File: src/rtl/hlsm_driver_if.sv
// hlsm_driver_if
// Bundles every non-clock/reset signal of hlsm_driver.
//   in_*    : operand-set handshake from the producer (in_valid/in_ready, in_a..in_g)
//   hlsm_*  : start/operands to the downstream datapath FSM, done/results back
//   out_*   : result handshake to the consumer (out_valid/out_ready, out_k, out_l, out_err)
//   busy, job_count : status
// Modport master is the driver side; slave is the environment (producer, FSM, consumer).
interface hlsm_driver_if #(
   parameter int unsigned W = 16
);
   logic         in_valid;
   logic         in_ready;
   logic [W-1:0] in_a, in_b, in_c, in_d, in_e, in_f, in_g;
   logic         hlsm_start;
   logic [W-1:0] hlsm_a, hlsm_b, hlsm_c, hlsm_d, hlsm_e, hlsm_f, hlsm_g;
   logic         hlsm_done;
   logic [W-1:0] hlsm_k, hlsm_l;
   logic         out_valid;
   logic         out_ready;
   logic [W-1:0] out_k, out_l;
   logic         out_err;
   logic         busy;
   logic [7:0]   job_count;

   modport master (
      input  in_valid, in_a, in_b, in_c, in_d, in_e, in_f, in_g,
      input  hlsm_done, hlsm_k, hlsm_l, out_ready,
      output in_ready, hlsm_start,
      output hlsm_a, hlsm_b, hlsm_c, hlsm_d, hlsm_e, hlsm_f, hlsm_g,
      output out_valid, out_k, out_l, out_err, busy, job_count
   );

   modport slave (
      output in_valid, in_a, in_b, in_c, in_d, in_e, in_f, in_g,
      output hlsm_done, hlsm_k, hlsm_l, out_ready,
      input  in_ready, hlsm_start,
      input  hlsm_a, hlsm_b, hlsm_c, hlsm_d, hlsm_e, hlsm_f, hlsm_g,
      input  out_valid, out_k, out_l, out_err, busy, job_count
   );
endinterface

File: src/rtl/hlsm_driver.sv
// hlsm_driver
// Accepts an operand set, holds it on hlsm_a..g with hlsm_start high while the
// downstream FSM computes k=(a*b+c*d)/e and l=f/g, captures the results on Done
// (or aborts with out_err after TIMEOUT cycles), then drops start for one GAP
// cycle so the FSM parks before the next job.
// Ports:
//   Clk : clock, all state updates on posedge
//   Rst : asynchronous active-low reset
//   bus : hlsm_driver_if.master (input/FSM/output handshakes and status)
module hlsm_driver #(
   parameter int unsigned W       = 16,
   parameter int unsigned TIMEOUT = 31
) (
   input  logic          Clk,
   input  logic          Rst,
   hlsm_driver_if.master bus
);
   typedef enum logic [1:0] {
      IDLE = 2'd0,
      RUN  = 2'd1,
      GAP  = 2'd2
   } state_t;

   localparam logic [7:0] TMO = TIMEOUT[7:0];

   state_t       state;
   logic [7:0]   cnt;
   logic         start_q;
   logic [W-1:0] op_q [7];
   logic [W-1:0] k_q, l_q;
   logic         err_q;
   logic         ov_q;
   logic [7:0]   jobs_q;

   logic ready;
   logic accept;
   logic drain;

   // A pending result may be drained on the same edge a new job is accepted.
   assign ready  = (state == IDLE) && (!ov_q || bus.out_ready);
   assign accept = bus.in_valid && ready;
   assign drain  = ov_q && bus.out_ready;

   always_ff @(posedge Clk or negedge Rst) begin
      if (!Rst) begin
         state   <= IDLE;
         cnt     <= '0;
         start_q <= 1'b0;
         for (int unsigned i = 0; i < 7; i++) begin
            op_q[i] <= '0;
         end
         k_q     <= '0;
         l_q     <= '0;
         err_q   <= 1'b0;
         ov_q    <= 1'b0;
         jobs_q  <= '0;
      end else begin
         if (drain) begin
            ov_q <= 1'b0;
         end
         unique case (state)
            IDLE: begin
               if (accept) begin
                  op_q[0] <= bus.in_a;
                  op_q[1] <= bus.in_b;
                  op_q[2] <= bus.in_c;
                  op_q[3] <= bus.in_d;
                  op_q[4] <= bus.in_e;
                  op_q[5] <= bus.in_f;
                  op_q[6] <= bus.in_g;
                  cnt     <= '0;
                  start_q <= 1'b1;
                  state   <= RUN;
               end
            end
            RUN: begin
               if (cnt != 8'hFF) begin
                  cnt <= cnt + 8'd1;
               end
               // At cnt=0 Done is still the previous job's registered value.
               // Done is checked before the timeout so it wins a tie.
               if ((cnt != 8'd0) && bus.hlsm_done) begin
                  k_q     <= bus.hlsm_k;
                  l_q     <= bus.hlsm_l;
                  err_q   <= 1'b0;
                  ov_q    <= 1'b1;
                  jobs_q  <= jobs_q + 8'd1;
                  start_q <= 1'b0;
                  state   <= GAP;
               end else if (cnt == TMO) begin
                  k_q     <= '0;
                  l_q     <= '0;
                  err_q   <= 1'b1;
                  ov_q    <= 1'b1;
                  start_q <= 1'b0;
                  state   <= GAP;
               end
            end
            GAP: begin
               state <= IDLE;
            end
            default: begin
               state <= IDLE;
            end
         endcase
      end
   end

   assign bus.in_ready   = ready;
   assign bus.hlsm_start = start_q;
   assign bus.hlsm_a     = op_q[0];
   assign bus.hlsm_b     = op_q[1];
   assign bus.hlsm_c     = op_q[2];
   assign bus.hlsm_d     = op_q[3];
   assign bus.hlsm_e     = op_q[4];
   assign bus.hlsm_f     = op_q[5];
   assign bus.hlsm_g     = op_q[6];
   assign bus.out_valid  = ov_q;
   assign bus.out_k      = k_q;
   assign bus.out_l      = l_q;
   assign bus.out_err    = err_q;
   assign bus.busy       = (state != IDLE);
   assign bus.job_count  = jobs_q;
endmodule

File: src/flat_wrapper.sv
// flat-port wrapper written by rule: the top's interface ports become plain ports
module hlsm_driver_flat 
#(
   parameter int unsigned W       = 16,
   parameter int unsigned TIMEOUT = 31
)
  (Clk, Rst, bus_in_valid, bus_in_a, bus_in_b, bus_in_c, bus_in_d, bus_in_e, bus_in_f, bus_in_g, bus_hlsm_done, bus_hlsm_k, bus_hlsm_l, bus_out_ready, bus_in_ready, bus_hlsm_start, bus_hlsm_a, bus_hlsm_b, bus_hlsm_c, bus_hlsm_d, bus_hlsm_e, bus_hlsm_f, bus_hlsm_g, bus_out_valid, bus_out_k, bus_out_l, bus_out_err, bus_busy, bus_job_count);
  hlsm_driver_if #(.W(W)) bus_i ();
  input  logic Clk;
  input  logic Rst;
  input wire logic [$bits(bus_i.in_valid)-1:0] bus_in_valid;
  input wire logic [$bits(bus_i.in_a)-1:0] bus_in_a;
  input wire logic [$bits(bus_i.in_b)-1:0] bus_in_b;
  input wire logic [$bits(bus_i.in_c)-1:0] bus_in_c;
  input wire logic [$bits(bus_i.in_d)-1:0] bus_in_d;
  input wire logic [$bits(bus_i.in_e)-1:0] bus_in_e;
  input wire logic [$bits(bus_i.in_f)-1:0] bus_in_f;
  input wire logic [$bits(bus_i.in_g)-1:0] bus_in_g;
  input wire logic [$bits(bus_i.hlsm_done)-1:0] bus_hlsm_done;
  input wire logic [$bits(bus_i.hlsm_k)-1:0] bus_hlsm_k;
  input wire logic [$bits(bus_i.hlsm_l)-1:0] bus_hlsm_l;
  input wire logic [$bits(bus_i.out_ready)-1:0] bus_out_ready;
  output wire logic [$bits(bus_i.in_ready)-1:0] bus_in_ready;
  output wire logic [$bits(bus_i.hlsm_start)-1:0] bus_hlsm_start;
  output wire logic [$bits(bus_i.hlsm_a)-1:0] bus_hlsm_a;
  output wire logic [$bits(bus_i.hlsm_b)-1:0] bus_hlsm_b;
  output wire logic [$bits(bus_i.hlsm_c)-1:0] bus_hlsm_c;
  output wire logic [$bits(bus_i.hlsm_d)-1:0] bus_hlsm_d;
  output wire logic [$bits(bus_i.hlsm_e)-1:0] bus_hlsm_e;
  output wire logic [$bits(bus_i.hlsm_f)-1:0] bus_hlsm_f;
  output wire logic [$bits(bus_i.hlsm_g)-1:0] bus_hlsm_g;
  output wire logic [$bits(bus_i.out_valid)-1:0] bus_out_valid;
  output wire logic [$bits(bus_i.out_k)-1:0] bus_out_k;
  output wire logic [$bits(bus_i.out_l)-1:0] bus_out_l;
  output wire logic [$bits(bus_i.out_err)-1:0] bus_out_err;
  output wire logic [$bits(bus_i.busy)-1:0] bus_busy;
  output wire logic [$bits(bus_i.job_count)-1:0] bus_job_count;
  assign bus_i.in_valid = bus_in_valid;
  assign bus_i.in_a = bus_in_a;
  assign bus_i.in_b = bus_in_b;
  assign bus_i.in_c = bus_in_c;
  assign bus_i.in_d = bus_in_d;
  assign bus_i.in_e = bus_in_e;
  assign bus_i.in_f = bus_in_f;
  assign bus_i.in_g = bus_in_g;
  assign bus_i.hlsm_done = bus_hlsm_done;
  assign bus_i.hlsm_k = bus_hlsm_k;
  assign bus_i.hlsm_l = bus_hlsm_l;
  assign bus_i.out_ready = bus_out_ready;
  assign bus_in_ready = bus_i.in_ready;
  assign bus_hlsm_start = bus_i.hlsm_start;
  assign bus_hlsm_a = bus_i.hlsm_a;
  assign bus_hlsm_b = bus_i.hlsm_b;
  assign bus_hlsm_c = bus_i.hlsm_c;
  assign bus_hlsm_d = bus_i.hlsm_d;
  assign bus_hlsm_e = bus_i.hlsm_e;
  assign bus_hlsm_f = bus_i.hlsm_f;
  assign bus_hlsm_g = bus_i.hlsm_g;
  assign bus_out_valid = bus_i.out_valid;
  assign bus_out_k = bus_i.out_k;
  assign bus_out_l = bus_i.out_l;
  assign bus_out_err = bus_i.out_err;
  assign bus_busy = bus_i.busy;
  assign bus_job_count = bus_i.job_count;
  hlsm_driver #(.W(W), .TIMEOUT(TIMEOUT)) u_core (.Clk(Clk), .Rst(Rst), .bus(bus_i));
endmodule
File: config.mk
export PLATFORM = ihp-sg13g2
export DESIGN_NAME = hlsm_driver_flat
export DESIGN_NICKNAME = d
export VERILOG_FILES = /design/src/rtl/hlsm_driver_if.sv /design/src/rtl/hlsm_driver.sv /design/src/flat_wrapper.sv
export SDC_FILE = /design/constraint.sdc
export NUM_CORES = 1
export LEC_CHECK = 0
export BUFFER_PORTS_ARGS = -buffer_cell sg13g2_buf_2
export CELL_PAD_IN_SITES_DETAIL_PLACEMENT = 1
export CELL_PAD_IN_SITES_GLOBAL_PLACEMENT = 2
export CORE_MARGIN = 20
export CORE_UTILIZATION = 30
export DETAILED_ROUTE_END_ITERATION = 8
export GPL_TIMING_DRIVEN = 1
export PLACE_DENSITY_LB_ADDON = 0.1
export SLEW_MARGIN = 40
export SYNTH_ARGS = -nofsm -noshare
export SYNTH_HDL_FRONTEND = slang
export SYNTH_SLANG_ARGS = --single-unit
File: constraint.sdc
create_clock -name Clk -period 1.5 [get_ports Clk]
set_clock_uncertainty 0.1 [all_clocks]
set_input_delay 0.075 -clock Clk [delete_from_list [all_inputs] [get_ports Clk]]
set_output_delay 0.075 -clock Clk [all_outputs]
set_load 0.01 [all_outputs]
File: ihp-sg13g2_excerpts/config.mk
# From ihp-sg13g2/config.mk (excerpt)
# A value set with ?= is a default, which the design's own settings replace.
export DONT_USE_CELLS += \
sg13g2_lgcp_1 \
sg13g2_sighold \
sg13g2_slgcp_1 \
sg13g2_dfrbp_2
export CORE_MARGIN ?= 17.5
export PLACE_DENSITY ?= 0.65
export MIN_ROUTING_LAYER    ?= Metal2
export MAX_ROUTING_LAYER    ?= Metal5
File: ihp-sg13g2_excerpts/tech.lef
# From ihp-sg13g2/lef/sg13g2_tech.lef (excerpt)
LAYER Metal2
  TYPE ROUTING ;
  DIRECTION VERTICAL ;
  PITCH 0.48 ;
  WIDTH 0.20 ;
END Metal2
LAYER Metal3
  TYPE ROUTING ;
  DIRECTION HORIZONTAL ;
  PITCH 0.42 ;
  WIDTH 0.20 ;
END Metal3
LAYER Metal4
  TYPE ROUTING ;
  DIRECTION VERTICAL ;
  PITCH 0.48 ;
  WIDTH 0.20 ;
END Metal4
LAYER Metal5
  TYPE ROUTING ;
  DIRECTION HORIZONTAL ;
  PITCH 0.42 ;
  WIDTH 0.20 ;
END Metal5
# From ihp-sg13g2/lef/sg13g2_stdcell.lef (excerpt)
SITE CoreSite
  CLASS CORE ;
  SIZE 0.48 BY 3.78 ;
END CoreSite
File: ihp-sg13g2_excerpts/setRC.tcl
# From ihp-sg13g2/setRC.tcl (excerpt)
# Resistance in kohm and capacitance in pF, per um of wire. Final timing uses extracted values instead.
set_layer_rc -layer Metal2 -resistance 2.53519E-03 -capacitance 1.69121E-04
set_layer_rc -layer Metal3 -resistance 1.54329E-03 -capacitance 1.82832E-04
set_layer_rc -layer Metal4 -resistance 6.31424E-04 -capacitance 1.66454E-04
set_layer_rc -layer Metal5 -resistance 6.84051E-04 -capacitance 8.57431E-05
set_wire_rc -signal -resistance 2.07259E-03 -capacitance 1.73072E-04
set_wire_rc -clock -resistance 2.48603E-03 -capacitance 1.44812E-04
File: ihp-sg13g2_excerpts/cells.lib
/* Excerpt of the cell library that the flow read, with its values unchanged. Cells: for some kinds
   of gate, the type with the most total area after synthesis of run 1. It also covers part of the
   worst setup path after synthesis of run 1. Delay tables are given for some arcs of that path, cut
   to the rows and columns near its slews and loads. Of an arc's conditions, only those that set its
   delay on the path are kept. Everything else is left out. */
/* ihp-sg13g2/lib/sg13g2_stdcell_typ_1p20V_25C.lib */
library (sg13g2_stdcell_typ_1p20V_25C) {
  delay_model : table_lookup;
  capacitive_load_unit (1,pf);
  leakage_power_unit : "1pW";
  time_unit : "1ns";
  voltage_unit : "1V";
  nom_temperature : 25;
  nom_voltage : 1.2;
  operating_conditions (sg13g2_stdcell_typ_1p20V_25C) {
    process : 1;
    temperature : 25;
    voltage : 1.2;
  }
  lu_table_template (TIMING_DELAY_7x7ds1) {
    variable_1 : input_net_transition;
    variable_2 : total_output_net_capacitance;
  }
  cell (sg13g2_a21o_1) {
    area : 12.7008;
    cell_leakage_power : 158.296;
    pin (X) {
      direction : "output";
      function : "((A1*A2)+B1)";
      timing () {
        related_pin : "A2";
        timing_sense : positive_unate;
        timing_type : combinational;
        when : "!B1";
        cell_fall (TIMING_DELAY_7x7ds1) {
          index_1 ("0.0186, 0.0966, 0.174");
          index_2 ("0.001, 0.0234");
          values ( \
            "0.100553, 0.165033", \
            "0.131804, 0.196942", \
            "0.153553, 0.220067" \
          );
        }
      }
    }
    pin (A1) {
      direction : "input";
      capacitance : 0.00271758;
    }
    pin (A2) {
      direction : "input";
      capacitance : 0.00280734;
    }
    pin (B1) {
      direction : "input";
      capacitance : 0.00263163;
    }
  }
  cell (sg13g2_buf_8) {
    area : 23.5872;
    pin (X) {
      direction : "output";
      function : "A";
      timing () {
        related_pin : "A";
        timing_sense : positive_unate;
        timing_type : combinational;
        cell_fall (TIMING_DELAY_7x7ds1) {
          index_1 ("0.0186, 0.0966");
          index_2 ("0.001, 0.1872");
          values ( \
            "0.0630408, 0.128584", \
            "0.100198, 0.166951" \
          );
        }
      }
    }
    pin (A) {
      direction : "input";
      capacitance : 0.00856578;
    }
  }
  cell (sg13g2_dfrbpq_1) {
    area : 48.9888;
    cell_leakage_power : 510.516;
    pin (Q) {
      direction : "output";
      function : "IQ";
      timing () {
        related_pin : "CLK";
        timing_sense : non_unate;
        timing_type : rising_edge;
        cell_fall (TIMING_DELAY_7x7ds1) {
          index_1 ("0.0186, 0.0966");
          index_2 ("0.001, 0.0234");
          values ( \
            "0.154285, 0.209118", \
            "0.191894, 0.246853" \
          );
        }
      }
    }
    pin (CLK) {
      direction : "input";
      capacitance : 0.00276968;
    }
    pin (D) {
      direction : "input";
      capacitance : 0.00141962;
    }
    pin (RESET_B) {
      direction : "input";
      capacitance : 0.00508666;
    }
    ff (IQ,IQN) {
      clear : "RESET_B'";
      clocked_on : "CLK";
      next_state : "D";
    }
  }
  cell (sg13g2_mux2_1) {
    area : 18.144;
    cell_leakage_power : 246.339;
    pin (X) {
      direction : "output";
      function : "(!S*A0)+(S*A1)";
    }
    pin (A0) {
      direction : "input";
      capacitance : 0.00278055;
    }
    pin (A1) {
      direction : "input";
      capacitance : 0.00288461;
    }
    pin (S) {
      direction : "input";
      capacitance : 0.00505031;
    }
  }
  cell (sg13g2_nor2_2) {
    area : 10.8864;
    pin (Y) {
      direction : "output";
      function : "!(A+B)";
      timing () {
        related_pin : "A";
        timing_sense : negative_unate;
        timing_type : combinational;
        cell_fall (TIMING_DELAY_7x7ds1) {
          index_1 ("0.0966, 0.174, 0.3294");
          index_2 ("0.001, 0.0234");
          values ( \
            "0.0488899, 0.091966", \
            "0.0630889, 0.119788", \
            "0.0821447, 0.160538" \
          );
        }
      }
    }
    pin (A) {
      direction : "input";
      capacitance : 0.00580332;
    }
    pin (B) {
      direction : "input";
      capacitance : 0.00560432;
    }
  }
  cell (sg13g2_or3_1) {
    area : 12.7008;
    pin (X) {
      direction : "output";
      function : "(A+B+C)";
      timing () {
        related_pin : "A";
        timing_sense : positive_unate;
        timing_type : combinational;
        cell_fall (TIMING_DELAY_7x7ds1) {
          index_1 ("0.0186, 0.0966, 0.174");
          index_2 ("0.001, 0.0234");
          values ( \
            "0.132965, 0.207909", \
            "0.159973, 0.235072", \
            "0.178827, 0.255109" \
          );
        }
      }
    }
    pin (A) {
      direction : "input";
      capacitance : 0.00259423;
    }
    pin (B) {
      direction : "input";
      capacitance : 0.00252763;
    }
    pin (C) {
      direction : "input";
      capacitance : 0.00240308;
    }
  }
}
---- After elaboration in Yosys (flattened, before gate mapping) ----
Cells that the tools add are included.
cells by class
  reductions and logical operators ........ 17
  $add $sub $neg .......................... 2
  equality and inequality tests ........... 6
  multiplexer cells ....................... 20
operators by type and width
  kind                                                                   number
  16-bit 2-to-1 mux                                                      3
  8-bit by 1-bit adder with 8-bit output, second input constant          2
  8-bit 2-to-1 mux                                                       2
  8-bit one-hot mux with 2 select lines                                  1
  1-bit 2-to-1 mux                                                       9
  8-bit by 5-bit equality test with 1-bit output, second input constant  1
  8-bit != test, second input constant                                   1
  2-bit AND reduction                                                    4
  8-bit nonzero test                                                     1
  2-bit 2-to-1 mux                                                       3
  3-bit AND reduction                                                    2
  2-bit nonzero test                                                     3
  1-bit logical AND                                                      4
  2-bit by 1-bit != test with 1-bit output, second input constant        2
  2-bit one-hot mux with 2 select lines                                  1
  3-bit by 1-bit != test with 1-bit output, second input constant        1
  2-bit by 1-bit equality test with 1-bit output, second input constant  1
  2-bit logical NOT                                                      1
  1-bit one-hot mux with 2 select lines                                  1
  1-bit logical NOT                                                      1
  1-bit logical OR                                                       1
word-level totals
  word-level logic and storage cells ...... 60
  register bits ........................... 165

---- Logic depth before layout (Yosys ltp) ----
Gate-level depths: netlist of run 1.
  depth after elaboration ................. 6
  depth in mapped cells ................... 8

---- Worst setup path after synthesis of run 1 ----
No wires, ideal clock.
  path type ............................... flip-flop to flip-flop
  start ................................... register u_core.cnt[5]
  end ..................................... register u_core.l_q[10] (netlist: u_core.bus.out_l[10])
  stages on the path, launching flop included .. 8
  data required time ...................... 1.281 ns
  clock period less this slack ............ 1.118 ns
  slack ................................... 0.382 ns
  arrival time ............................ 0.899 ns
  library setup time ...................... 0.119 ns
  cells stage by stage .................... dfrbpq_1 buf_8 or3_1 nor4_2 nor2_2 buf_8 buf_16 a21o_1
on the way
  cells in the longest elaborated chain, start to end .. 4
ends and longest elaborated chain
  element                        RTL line           RTL
  from (decl)                    hlsm_driver.sv:27  logic [7:0] cnt;
  from (signal assigned)         hlsm_driver.sv:78  cnt <= cnt + 8'd1;
  8-bit nonzero test             hlsm_driver.sv:82  if ((cnt != 8'd0) && bus.hlsm_done) begin
  1-bit logical AND              hlsm_driver.sv:82
  2-bit nonzero test (no line)   -
  2-bit AND reduction (no line)  -
  to (signal assigned)           hlsm_driver.sv:84  l_q <= bus.hlsm_l;
  to (decl)                      hlsm_driver.sv:30  logic [W-1:0] k_q, l_q;
Parallel ways exist; a longest one is shown, timed or not.
A chain may end at the register's enable or synchronous reset.

---- Final worst setup path of run 1 ----
  start ................................... register u_core.cnt[4]
  end ..................................... register u_core.k_q[9] (netlist: u_core.bus.out_k[9])
on the way
  cells in the longest elaborated chain, start to end .. 4
ends and longest elaborated chain
  element                        RTL line           RTL
  8-bit nonzero test             hlsm_driver.sv:82
  1-bit logical AND              hlsm_driver.sv:82
  2-bit nonzero test (no line)   -
  2-bit AND reduction (no line)  -
  to (signal assigned)           hlsm_driver.sv:83  k_q <= bus.hlsm_k;
  to (decl)                      hlsm_driver.sv:30
Parallel ways exist; a longest one is shown, timed or not.

---- The excerpt's cells in the synthesized netlist of run 1 ----
instances and area
  cell                           number  total area (µm²)
  dfrbpq_1                       165     8083.2
  mux2_1                         113     2050.3
  a21o_1                         35      444.5
  buf_8                          7       165.1
  nor2_2                         2       21.8
  or3_1                          1       12.7
  types not in the excerpt (24)  130     1400.6
  all cells                      453     12178.2

---- Worst setup path after synthesis of run 1, arc by arc ----
No wires, ideal clock.
launch
  path type ............................... flip-flop to flip-flop
  launch clock arrival .................... 0.0000 ns
arc by arc
  cell      pins    transitions  slew at the input (ns)  fanout  load capacitance (pF)  cell delay (ns)
  dfrbpq_1  CLK->Q  rise->fall   0.0000                  1       0.0084                 0.1635
  buf_8     A->X    fall->fall   0.0358                  9       0.0284                 0.0809
  or3_1     A->X    fall->fall   0.0267                  2       0.0088                 0.1618
  nor4_2    B->Y    fall->rise   0.0517                  1       0.0058                 0.1458
  nor2_2    A->Y    rise->fall   0.1161                  1       0.0084                 0.0679
  buf_8     A->X    fall->fall   0.0427                  9       0.0669                 0.0979
  buf_16    A->X    fall->fall   0.0409                  10      0.0280                 0.0785
  a21o_1    A2->X   fall->fall   0.0220                  1       0.0014                 0.1032
end of the path
  arrival time ............................ 0.8994 ns
  data required time ...................... 1.2812 ns
  slack ................................... 0.3818 ns

==> out/qor.txt, run 1 <==
Count of final hold-check violations: 0
Highest fanout seen on the critical path: 8
Half-perimeter wire length after detailed placement: 26,500 microns
Max-capacitance violation count: 0
Global-route wire length before repair: 49,600 microns
Number of distinct library cells after synthesis: 30
Failing checks: fanout limit
Sequential Area: 8080 sq um
Summed negative setup slack over all endpoints: 0 ps
Detailed-route via count: 5,442
Worst-margin pin slew: 245 ps
Ranking of synthesized cells by instance count: dfrbpq_1, mux2_1, a21o_1, and2_1, buf_2
Routed via count divided by cell count: 5.42
Number of buffer cells added on primary ports: 305
Clock sink count: 165
Metal3 Wirelength: 14,500 microns
Io pins: 306
Element type at the critical path start: flip-flop
Final critical-path required period: 1300 ps
Post-CTS Repair Setup Buffers: 0
Worst Hold Class: in2reg
Static leakage power: 1390 nW
Total standard cell area after synthesis: 12,200 sq um
Area of all placed cells without fillers: 19,000 sq um
Layout overhead on the synthesized area: 55.8%
Number of iterations in the first detailed-routing pass: 4
Chip height: 241 microns
Number of max-fanout violations in the final report: 1
Number of tap cells inserted: 0
Cell Rows: 52
Slew margin rel.: 90.2%
VDD IR max: 16.2 mV
Kind of capture point of the worst setup path: flip-flop
Multi-input gate area in the final layout: 3540 sq um
Worst-case setup margin in the final layout: 200 ps
Placeable core region: 39,500 sq um
Placed cell count: 803
Share of final-layout standard cells stronger than drive strength 1: 37.3%
Warnings from Yosys: 1
Cell type with the highest aggregate area in the netlist: dfrbpq_1
Worst skew pair latency: 370 ps
F_max: 769 MHz
Max Transition Viols Final: 0
Non-filler instance count after layout: 1,004
Count of routing violations after the opening detailed-route iteration: 161
Share of synthesized area occupied by flip-flops and latches: 66.4%
Nets in the synthesized netlist: 602
# diodes: 0
Unrepaired setup endpoints after global routing: no
Period utilization: 86.7%
Clock transition time at the flip-flop clock pins of the worst setup and hold paths: 30 ps
Aggregate global-route resource usage: 7.66%
Req. time, crit path: 1650 ps
CTS tree: built
WL final: 34,100 microns
Average wire length per cell after detail routing: 34.0 microns
Htree depth: 5
Total setup violations reported at the end of the flow: 0
Number of global-route vias before repair: 6,343
Maximum number of pins on one net before global-route repair: 17
Overall power after layout: 19.5 mW
Cells after synthesis: 453
Metal2 Routed Length: 19,200 microns
Share of the core filled with cells: 48.0%
Total Die Area: 58,300 sq um
Worst Hold Margin: 49.8 ps
Number of antenna violations at the first check in global routing: 0
Cell types occupying the most area after synthesis: dfrbpq_1, mux2_1, a21o_1, and2_1, buf_8
Synthesized area divided by synthesized cell count: 26.9 sq um
DRC violations left: 0
Run status: finished with violations
Final weighted congestion of routability-driven global placement: 0.596
Worst setup slack after placement: 185 ps
Most common cell in the synthesized netlist: dfrbpq_1
Effective utilization at floorplan: 30.8%
Clock Root Buffer: buf_8
Worst path arrival time: 1450 ps
Yosys top cell area share: 66.4%
Path type of the worst setup path: reg2reg
Final-layout fill cell count: 2,454
Global-route congestion overflow total: 0
Inserted Clock Buffers: 49
Pwr Density: 1030 nW/um^2
Sum of Metal4 wire segment lengths after detailed routing: 479 microns
Maximum clock path buffer count: 3
Most used flip-flop cell after synthesis: dfrbpq_1
Die width: 241 microns
Antenna-violating nets left: 0
Cell Area, Placed: 15,000 sq um
Total number of nets in the final design: 1,150
Number of synthesized register bits: 165
[critical path, stage by stage (launching register included)]
cell	delay, ps
dfrbpq_1	270
nand2_1	200
nor4_2	160
nor2_2	90
buf_8	100
buf_1	120
a21o_1	140
[layout make-up]
type / instances / share of cell area [%]
Timing Repair Buffer: 527 / 30.5
Inverter: 8 / 0.229
Multi-Input combinational cell: 250 / 18.6
Clock inverter: 5 / 0.143
Clock buffer: 49 / 7.93
Sequential cell: 165 / 42.6
[registers in the layout (all words and copies together), names as in the netlist]
name / count
u_core.bus.out_k: 16
u_core.bus.hlsm_b: 16
u_core.bus.hlsm_start: 1
u_core.bus.hlsm_d: 16
u_core.cnt: 8
u_core.bus.out_err: 1
u_core.bus.hlsm_g: 16
u_core.bus.hlsm_c: 16
u_core.state: 2
u_core.bus.hlsm_a: 16
u_core.bus.hlsm_e: 16
u_core.bus.out_valid: 1
u_core.bus.job_count: 8
u_core.bus.out_l: 16
u_core.bus.hlsm_f: 16
[cells by family after synthesis]
group / Yosys count / share of synthesized area (%)
flops: 165 / 66.4
mux: 113 / 16.8
simple gates: 76 / 6.15
compound gates: 52 / 4.99
buf+inv: 38 / 4.57
xor+xnor: 9 / 1.07
[report_power, final]
| group | internal (mW) | switching (mW) | total [mW] |
|---|---|---|---|
| clock network | 3.17 | 1.44 | 4.62 |
| registers | 8.85 | 0.793 | 9.65 |
| logic | 2.96 | 2.30 | 5.26 |
[what timing repair did]
item	4_1_cts	5_1_grt
endpoints found under the hold margin	153	0
gates resized for setup	0	0
hold buffers	147	0
[layer usage]
metal / GRT usage (%) / part of all wire [%]
Metal2: 19.9 / 56
Metal3: 11.6 / 42
Metal4: 0.128 / 1.4
Metal5: 0 / 0
[path summary, 6_finish.rpt]
path | cells past startpoint | start | to | slack, ps
min reg2reg | 1 | u_core.bus.job_count[7]$_DFFE_PN0P_ | u_core.bus.job_count[7]$_DFFE_PN0P_ | 180
max | 6 | u_core.cnt[4]$_DFFE_PN0P_ | u_core.bus.out_k[9]$_DFFE_PN0P_ | 200
min in group asynchronous | 3 | Rst | u_core.cnt[4]$_DFFE_PN0P_ | 340
max in group asynchronous | 5 | Rst | u_core.bus.out_l[9]$_DFFE_PN0P_ | 500
max reg2reg | 6 | u_core.cnt[4]$_DFFE_PN0P_ | u_core.bus.out_k[9]$_DFFE_PN0P_ | 200
min | 4 | bus_in_valid | u_core.bus.hlsm_f[6]$_DFFE_PN0P_ | 50
[layout by cell type (no fill, tap or decap), drive strengths merged]
cell type / n
xor2: 2
a22oi: 2
nand2: 9
and2: 35
or3: 1
dfrbpq: 165
nand3b: 1
and4: 2
mux2: 113
nor3: 2
dlygate4sd3: 147
nand3: 6
inv: 13
a21oi: 7
nand4: 7
nor4: 4
nand2b: 4
o21ai: 8
xnor2: 7
buf: 429
nor2: 3
nor2b: 1
and3: 1
a21o: 35
Note: power is estimated with default switching activity, not from simulation.
==> run 2, diff against run 1 <==
Settings changed: BUFFER_PORTS_ARGS -buffer_cell sg13g2_buf_2 to -buffer_cell sg13g2_buf_1.
==> out/qor.txt, run 2 (synthesized netlist as in run 1, its figures left out) <==
Aggregate global-route resource usage: 7.76% (+0.10 points)
WL final: 34,300 microns (+0.34%)
Number of buffer and inverter instances along the worst setup path: 1 (-1)
Layout overhead on the synthesized area: 52.7%
Pwr Density: 1030 nW/um^2 (-0.14%)
Metal2 Routed Length: 19,400 microns (+0.79%)
Register-to-Register Setup Slack: 110 ps (-100 ps)
Slew margin rel.: 89.0% (-1.2 points)
Cell Rows: 52 (unchanged)
Average wire length per cell after detail routing: 34.0 microns (about the same)
Chip height: 241 microns (unchanged)
CTS tree: built
Number of buffer cells added on primary ports: 305 (unchanged)
Total Die Area: 58,300 sq um (unchanged)
Maximum number of pins on one net before global-route repair: 17 (unchanged)
Sum of Metal4 wire segment lengths after detailed routing: 643 microns (+34%)
F_max: 717 MHz (-6.8%)
Maximum clock path buffer count: 3 (unchanged)
Max Transition Viols Final: 0 (unchanged)
Final-layout fill cell count: 2,502 (+2.0%)
Total setup violations reported at the end of the flow: 0 (unchanged)
Io pins: 306 (unchanged)
Highest fanout seen on the critical path: 6 (-2)
Worst skew pair latency: 370 ps (about the same)
Path type of the worst setup path: reg2reg
DRC violations left: 0 (unchanged)
Metal3 Wirelength: 14,300 microns (-1.4%)
Static leakage power: 1390 nW (about the same)
Req. time, crit path: 1650 ps (about the same)
Htree depth: 5 (unchanged)
Max-capacitance violation count: 0 (unchanged)
Worst Hold Class: in2async
Run status: finished with violations
Die width: 241 microns (unchanged)
Count of routing violations after the opening detailed-route iteration: 241 (+50%)
Failing checks: fanout limit
Worst path arrival time: 1540 ps (+90 ps)
Origin of the critical flop-to-flop path: u_core.cnt[2]$_DFFE_PN0P_
Effective utilization at floorplan: 30.8% (unchanged)
Antenna-violating nets left: 0 (unchanged)
Global-route wire length before repair: 50,200 microns (+1.1%)
Inserted Clock Buffers: 49 (unchanged)
Detailed-route via count: 5,449 (+0.13%)
Most common cell after layout, fill and taps aside: buf_1
Global-route congestion overflow total: 0 (unchanged)
Kind of capture point of the worst setup path: flip-flop
Delay-heaviest family, CP: buffers and inverters
Top layer reached by signal wires: Metal4
Count of final hold-check violations: 0 (unchanged)
Top library cells by usage in the layout, fill and taps aside: buf_1, dfrbpq_1, dlygate4sd3_1
Ordered cell list for the critical path: nor4_2 -> nand2_2 -> a21o_1 -> o21ai_1 -> dlygate4sd3_1
Maximum cell stage delay along the critical path: 380 ps (+110 ps)
Clock Root Buffer: buf_8
Element type at the critical path start: flip-flop
Clock transition time at the flip-flop clock pins of the worst setup and hold paths: 30 ps (about the same)
Placeable core region: 39,500 sq um (unchanged)
CP Depth: 5 (-1)
Number of tap cells inserted: 0 (unchanged)
Clock sink count: 165 (unchanged)
Post-CTS Repair Setup Buffers: 0 (unchanged)
# diodes: 0 (unchanged)
Unrepaired setup endpoints after global routing: no
Share of final-layout standard cells stronger than drive strength 1: 8.13% (-29 points)
Number of global-route vias before repair: 6,327 (-0.25%)
Worst-margin pin slew: 275 ps (+30.1 ps)
Total number of nets in the final design: 1,154 (+0.35%)
Final critical-path required period: 1390 ps (+95.0 ps)
Half-perimeter wire length after detailed placement: 26,100 microns (-1.6%)
VDD IR max: 20.5 mV (+27%)
Logic depth of the worst register-to-register path: 5 (-1)
Library cell contributing the largest single delay on the critical path: dlygate4sd3_1
Reg-to-reg endpoint: u_core.state[0]$_DFFE_PN0P_
Routed via count divided by cell count: 5.41 (-0.27%)
Summed negative setup slack over all endpoints: 0 ps (unchanged)
Worst Hold Margin: 3.02 ps (-46.8 ps)
Final weighted congestion of routability-driven global placement: 0.606 (+1.7%)
Period utilization: 93.0% (+6.3 points)
Number of antenna violations at the first check in global routing: 0 (unchanged)
Number of max-fanout violations in the final report: 1 (unchanged)
Number of iterations in the first detailed-routing pass: 4 (unchanged)
[run 2: area by class of cell]
| type | instances | area (sq um) | share of cell area, % |
|---|---|---|---|
| clock buffers | 49 | 1500 | 8.09 |
| clock inverters | 5 | 27.2 | 0.146 |
| inverters | 8 | 43.5 | 0.234 |
| multi-input cells | 250 | 3550 | 19.1 |
| flip-flops and latches | 165 | 8090 | 43.5 |
| repair buffers | 531 | 5390 | 29.0 |
[run 2: timing repair]
action                                  CTS  global route
hold buffers                            147             0
endpoints found under the setup margin    0             1
endpoints found under the hold margin   149             0
gates resized for setup                   0             4
[run 2: routing by layer]
layer / vias to the layer above / GRT usage, %
Metal3: 45 / 11.4
Metal5: - / 0
Metal1: 2825 / -
Metal2: 2579 / 20.3
Metal4: 0 / 0.383
[run 2: how the worst max path moves through the flow]
stage	endpoint	startpoint	slack, ps
after CTS	u_core.state[0]$_DFFE_PN0P_	u_core.cnt[0]$_DFFE_PN0P_	30
after detailed placement	u_core.bus.hlsm_g[10]$_DFFE_PN0P_	u_core.state[1]$_DFFE_PN0P_	160
final	u_core.state[0]$_DFFE_PN0P_	u_core.cnt[2]$_DFFE_PN0P_	110
after global routing	u_core.state[0]$_DFFE_PN0P_	u_core.cnt[2]$_DFFE_PN0P_	50
after floorplan	u_core.bus.out_l[10]$_DFFE_PN0P_	u_core.cnt[5]$_DFFE_PN0P_	380
after global placement	u_core.bus.hlsm_g[7]$_DFFE_PN0P_	u_core.state[1]$_DFFE_PN0P_	220
[run 2: report_power, final]
| group | switching, mW | internal [mW] | total (mW) |
|---|---|---|---|
| combinational | 2.28 | 2.58 | 4.86 |
| clock | 1.46 | 3.17 | 4.63 |
| sequential | 0.762 | 8.86 | 9.62 |
[run 2: per-stage QoR]
| step | setup slack, ps | cell area (sq um) | power, mW | utilization, % | instances |
|---|---|---|---|---|---|
| final | 105 | 18600 | 19.1 | 47.0 | 1008 |
| after global routing | 46.4 | 18600 | 20.1 | 47.0 | 1008 |
| after CTS | 26.6 | 18600 | 19.3 | 47.0 | 1008 |
| after detailed placement | 161 | 14600 | 14.3 | 37.1 | 807 |
| after global placement | 221 | 14600 | 14.2 | 37.0 | 806 |
| after floorplan | 382 | 12200 | 12.4 | - | 453 |
==> run 3, diff against run 2 <==
--- a/config.mk
+++ b/config.mk
@@ -9,3 +9,3 @@
 export CELL_PAD_IN_SITES_DETAIL_PLACEMENT = 1
-export CELL_PAD_IN_SITES_GLOBAL_PLACEMENT = 2
+export CELL_PAD_IN_SITES_GLOBAL_PLACEMENT = 1
 export CORE_MARGIN = 20
==> constraint.sdc (replaced) <==
create_clock -name Clk -period 1.5 [get_ports Clk]
set_clock_uncertainty 0.1 [all_clocks]
set_input_delay 0.3 -clock Clk [delete_from_list [all_inputs] [get_ports Clk]]
set_output_delay 0.3 -clock Clk [all_outputs]
set_load 0.01 [all_outputs]
==> out/qor.txt, run 3 (synthesized netlist as in run 1, its figures left out) <==
Htree depth: 5 (unchanged)
Average wire length per cell after detail routing: 35.3 microns (+3.7%)
Global-route congestion overflow total: 0 (unchanged)
Global-route wire length before repair: 47,400 microns (-5.5%)
Effective utilization at floorplan: 30.8% (unchanged)
Number of global-route vias before repair: 5,938 (-6.1%)
Layout overhead on the synthesized area: 40.6%
Clock Root Buffer: buf_8
# diodes: 0 (unchanged)
Metal3 Wirelength: 14,400 microns (+0.88%)
Slew margin rel.: 90.1% (+1.1 points)
Number of max-fanout violations in the final report: 1 (unchanged)
Aggregate global-route resource usage: 7.39% (-0.37 points)
Library cell contributing the largest single delay on the critical path: dfrbpq_1
Period utilization: 90.1% (-2.9 points)
Number of iterations in the first detailed-routing pass: 4 (unchanged)
WL final: 32,500 microns (-5.0%)
Total setup violations reported at the end of the flow: 0 (unchanged)
Most common cell after layout, fill and taps aside: buf_1
Path type of the worst setup path: reg2reg
Failing checks: fanout limit
Final critical-path required period: 1350 ps (-43.3 ps)
Portion of total power attributed to the clock network: 24.4% (+0.2 points)
Final weighted congestion of routability-driven global placement: 0.588 (-2.9%)
Max-capacitance violation count: 0 (unchanged)
Cell Rows: 52 (unchanged)
Delay-heaviest family, CP: buffers and inverters
Chip height: 241 microns (unchanged)
Die width: 241 microns (unchanged)
Cell-internal power: 14.5 mW (-0.79%)
Post-CTS Repair Setup Buffers: 0 (unchanged)
Highest fanout seen on the critical path: 8 (+2)
Summed negative setup slack over all endpoints: 0 ps (unchanged)
VDD IR max: 8.59 mV (-58%)
Inserted Clock Buffers: 49 (unchanged)
Number of buffer cells added on primary ports: 305 (unchanged)
Sw power: 4.44 mW (-1.2%)
Worst Hold Class: in2reg
Max Transition Viols Final: 0 (unchanged)
Req. time, crit path: 1650 ps (about the same)
Unrepaired setup endpoints after global routing: no
Combinational fraction of design power: 24.7% (-0.7 points)
Final-layout fill cell count: 2,574 (+2.9%)
Routed via count divided by cell count: 5.49 (+1.6%)
Kind of capture point of the worst setup path: flip-flop
Sequential share of power: 50.9% (+0.6 points)
Sw Ratio: 23.5% (-0.079 points)
Total Die Area: 58,300 sq um (unchanged)
Half-perimeter wire length after detailed placement: 26,700 microns (+2.3%)
Number of buffer and inverter instances along the worst setup path: 3 (+2)
F_max: 740 MHz (+3.2%)
Pwr Density: 1110 nW/um^2 (+7.6%)
DRC violations left: 0 (unchanged)
Number of antenna violations at the first check in global routing: 0 (unchanged)
Element type at the critical path start: flip-flop
Worst Hold Margin: 23.5 ps (+20.5 ps)
Count of routing violations after the opening detailed-route iteration: 192 (-20%)
CTS tree: built
Io pins: 306 (unchanged)
Most used cell along the critical path: buf_2
Placeable core region: 39,500 sq um (unchanged)
Maximum number of pins on one net before global-route repair: 17 (unchanged)
Worst-margin pin slew: 248 ps (-27.8 ps)
Static leakage power: 1460 nW (+5.0%)
Worst skew pair latency: 370 ps (about the same)
Clock transition time at the flip-flop clock pins of the worst setup and hold paths: 30 ps (about the same)
Maximum clock path buffer count: 3 (unchanged)
Clock sink count: 165 (unchanged)
Sum of Metal4 wire segment lengths after detailed routing: 198 microns (-69%)
Antenna-violating nets left: 0 (unchanged)
Maximum cell stage delay along the critical path: 200 ps (-180 ps)
Total number of nets in the final design: 1,069 (-7.4%)
Worst path arrival time: 1500 ps (-40 ps)
Overall power after layout: 18.9 mW (-0.89%)
Top library cells by usage in the layout, fill and taps aside: buf_1, dfrbpq_1, mux2_1
Count of final hold-check violations: 0 (unchanged)
Detailed-route via count: 5,069 (-7.0%)
Run status: finished with violations
Metal2 Routed Length: 17,900 microns (-7.3%)
Ordered cell list for the critical path: nor2_2 -> nand3_1 -> buf_2 -> buf_2 -> buf_1 -> mux2_1
Share of final-layout standard cells stronger than drive strength 1: 8.99% (+0.86 points)
Number of tap cells inserted: 0 (unchanged)
## run 3: cell count changes in the layout (fill, tap and decap cells not counted), sizes merged
cell / delta
buf: +6
dlygate4sd3: -91
## run 3: worst paths after layout
check,startpoint,endpoint,slack [ps],cells after the start
hold reg to reg,u_core.bus.job_count[7]$_DFFE_PN0P_,u_core.bus.job_count[7]$_DFFE_PN0P_,180,1
setup / recovery,u_core.state[1]$_DFFE_PN0P_,u_core.bus.hlsm_c[1]$_DFFE_PN0P_,150,6
min in group asynchronous,Rst,u_core.bus.hlsm_c[4]$_DFFE_PN0P_,300,2
max in group asynchronous,Rst,u_core.bus.out_valid$_DFF_PN0_,650,3
setup reg to reg,u_core.state[1]$_DFFE_PN0P_,u_core.bus.hlsm_c[1]$_DFFE_PN0P_,150,6
hold / removal,bus_in_f[1],u_core.bus.hlsm_f[1]$_DFFE_PN0P_,20,2
## run 3: metal layers
layer	up-vias	share of wire, %	global-route usage, %
Metal2	2382	55	18.7
Metal1	2657	-	-
Metal3	28	44	11.6
Metal4	2	0.61	0.0750
Metal5	-	0.0092	0
## run 3: through the flow
| stage | area (sq um) | instances | utilization, % | setup WS (ps) |
|---|---|---|---|---|
| floorplan | 12200 | 453 | - | 343 |
| global placement | 14600 | 809 | 37.0 | 118 |
| detailed placement | 14700 | 813 | 37.1 | -33.1 |
| CTS | 16900 | 910 | 42.8 | 31.6 |
| global route | 17100 | 923 | 43.3 | 1.04 |
| finish | 17100 | 923 | 43.3 | 149 |
## run 3: cell type report
type,instances,area [sq um],area share (%)
clock buffer,49,1500,8.78
clock inverter,5,27.2,0.159
inverter,8,43.5,0.254
multi-input combinational,250,3540,20.7
sequential,165,8080,47.2
timing repair buffer,446,3930,22.9
## run 3: power groups by stage
stage	Sequential, mW	Combinational, mW	Clock [mW]
6_report	9.65	4.68	4.61
5_1_grt	9.85	5.15	4.93
4_1_cts	9.68	4.78	4.71
3_5_place_dp	9.71	4.70	0
3_3_place_gp	9.69	4.59	0
2_1_floorplan	9.87	2.48	0
## run 3: timing repair
item                                    4_1_cts  5_1_grt
hold buffers                                 43       13
endpoints found under the setup margin        0       15
gates resized for setup                       0        3
endpoints found under the hold margin        43       13
## run 3: worst reg2reg max path: stages, from the launching register on
cell and delay [ps]:
dfrbpq_1 200, nor2_2 100, nand3_1 190, buf_2 170, buf_2 100, buf_1 180
mux2_1 180
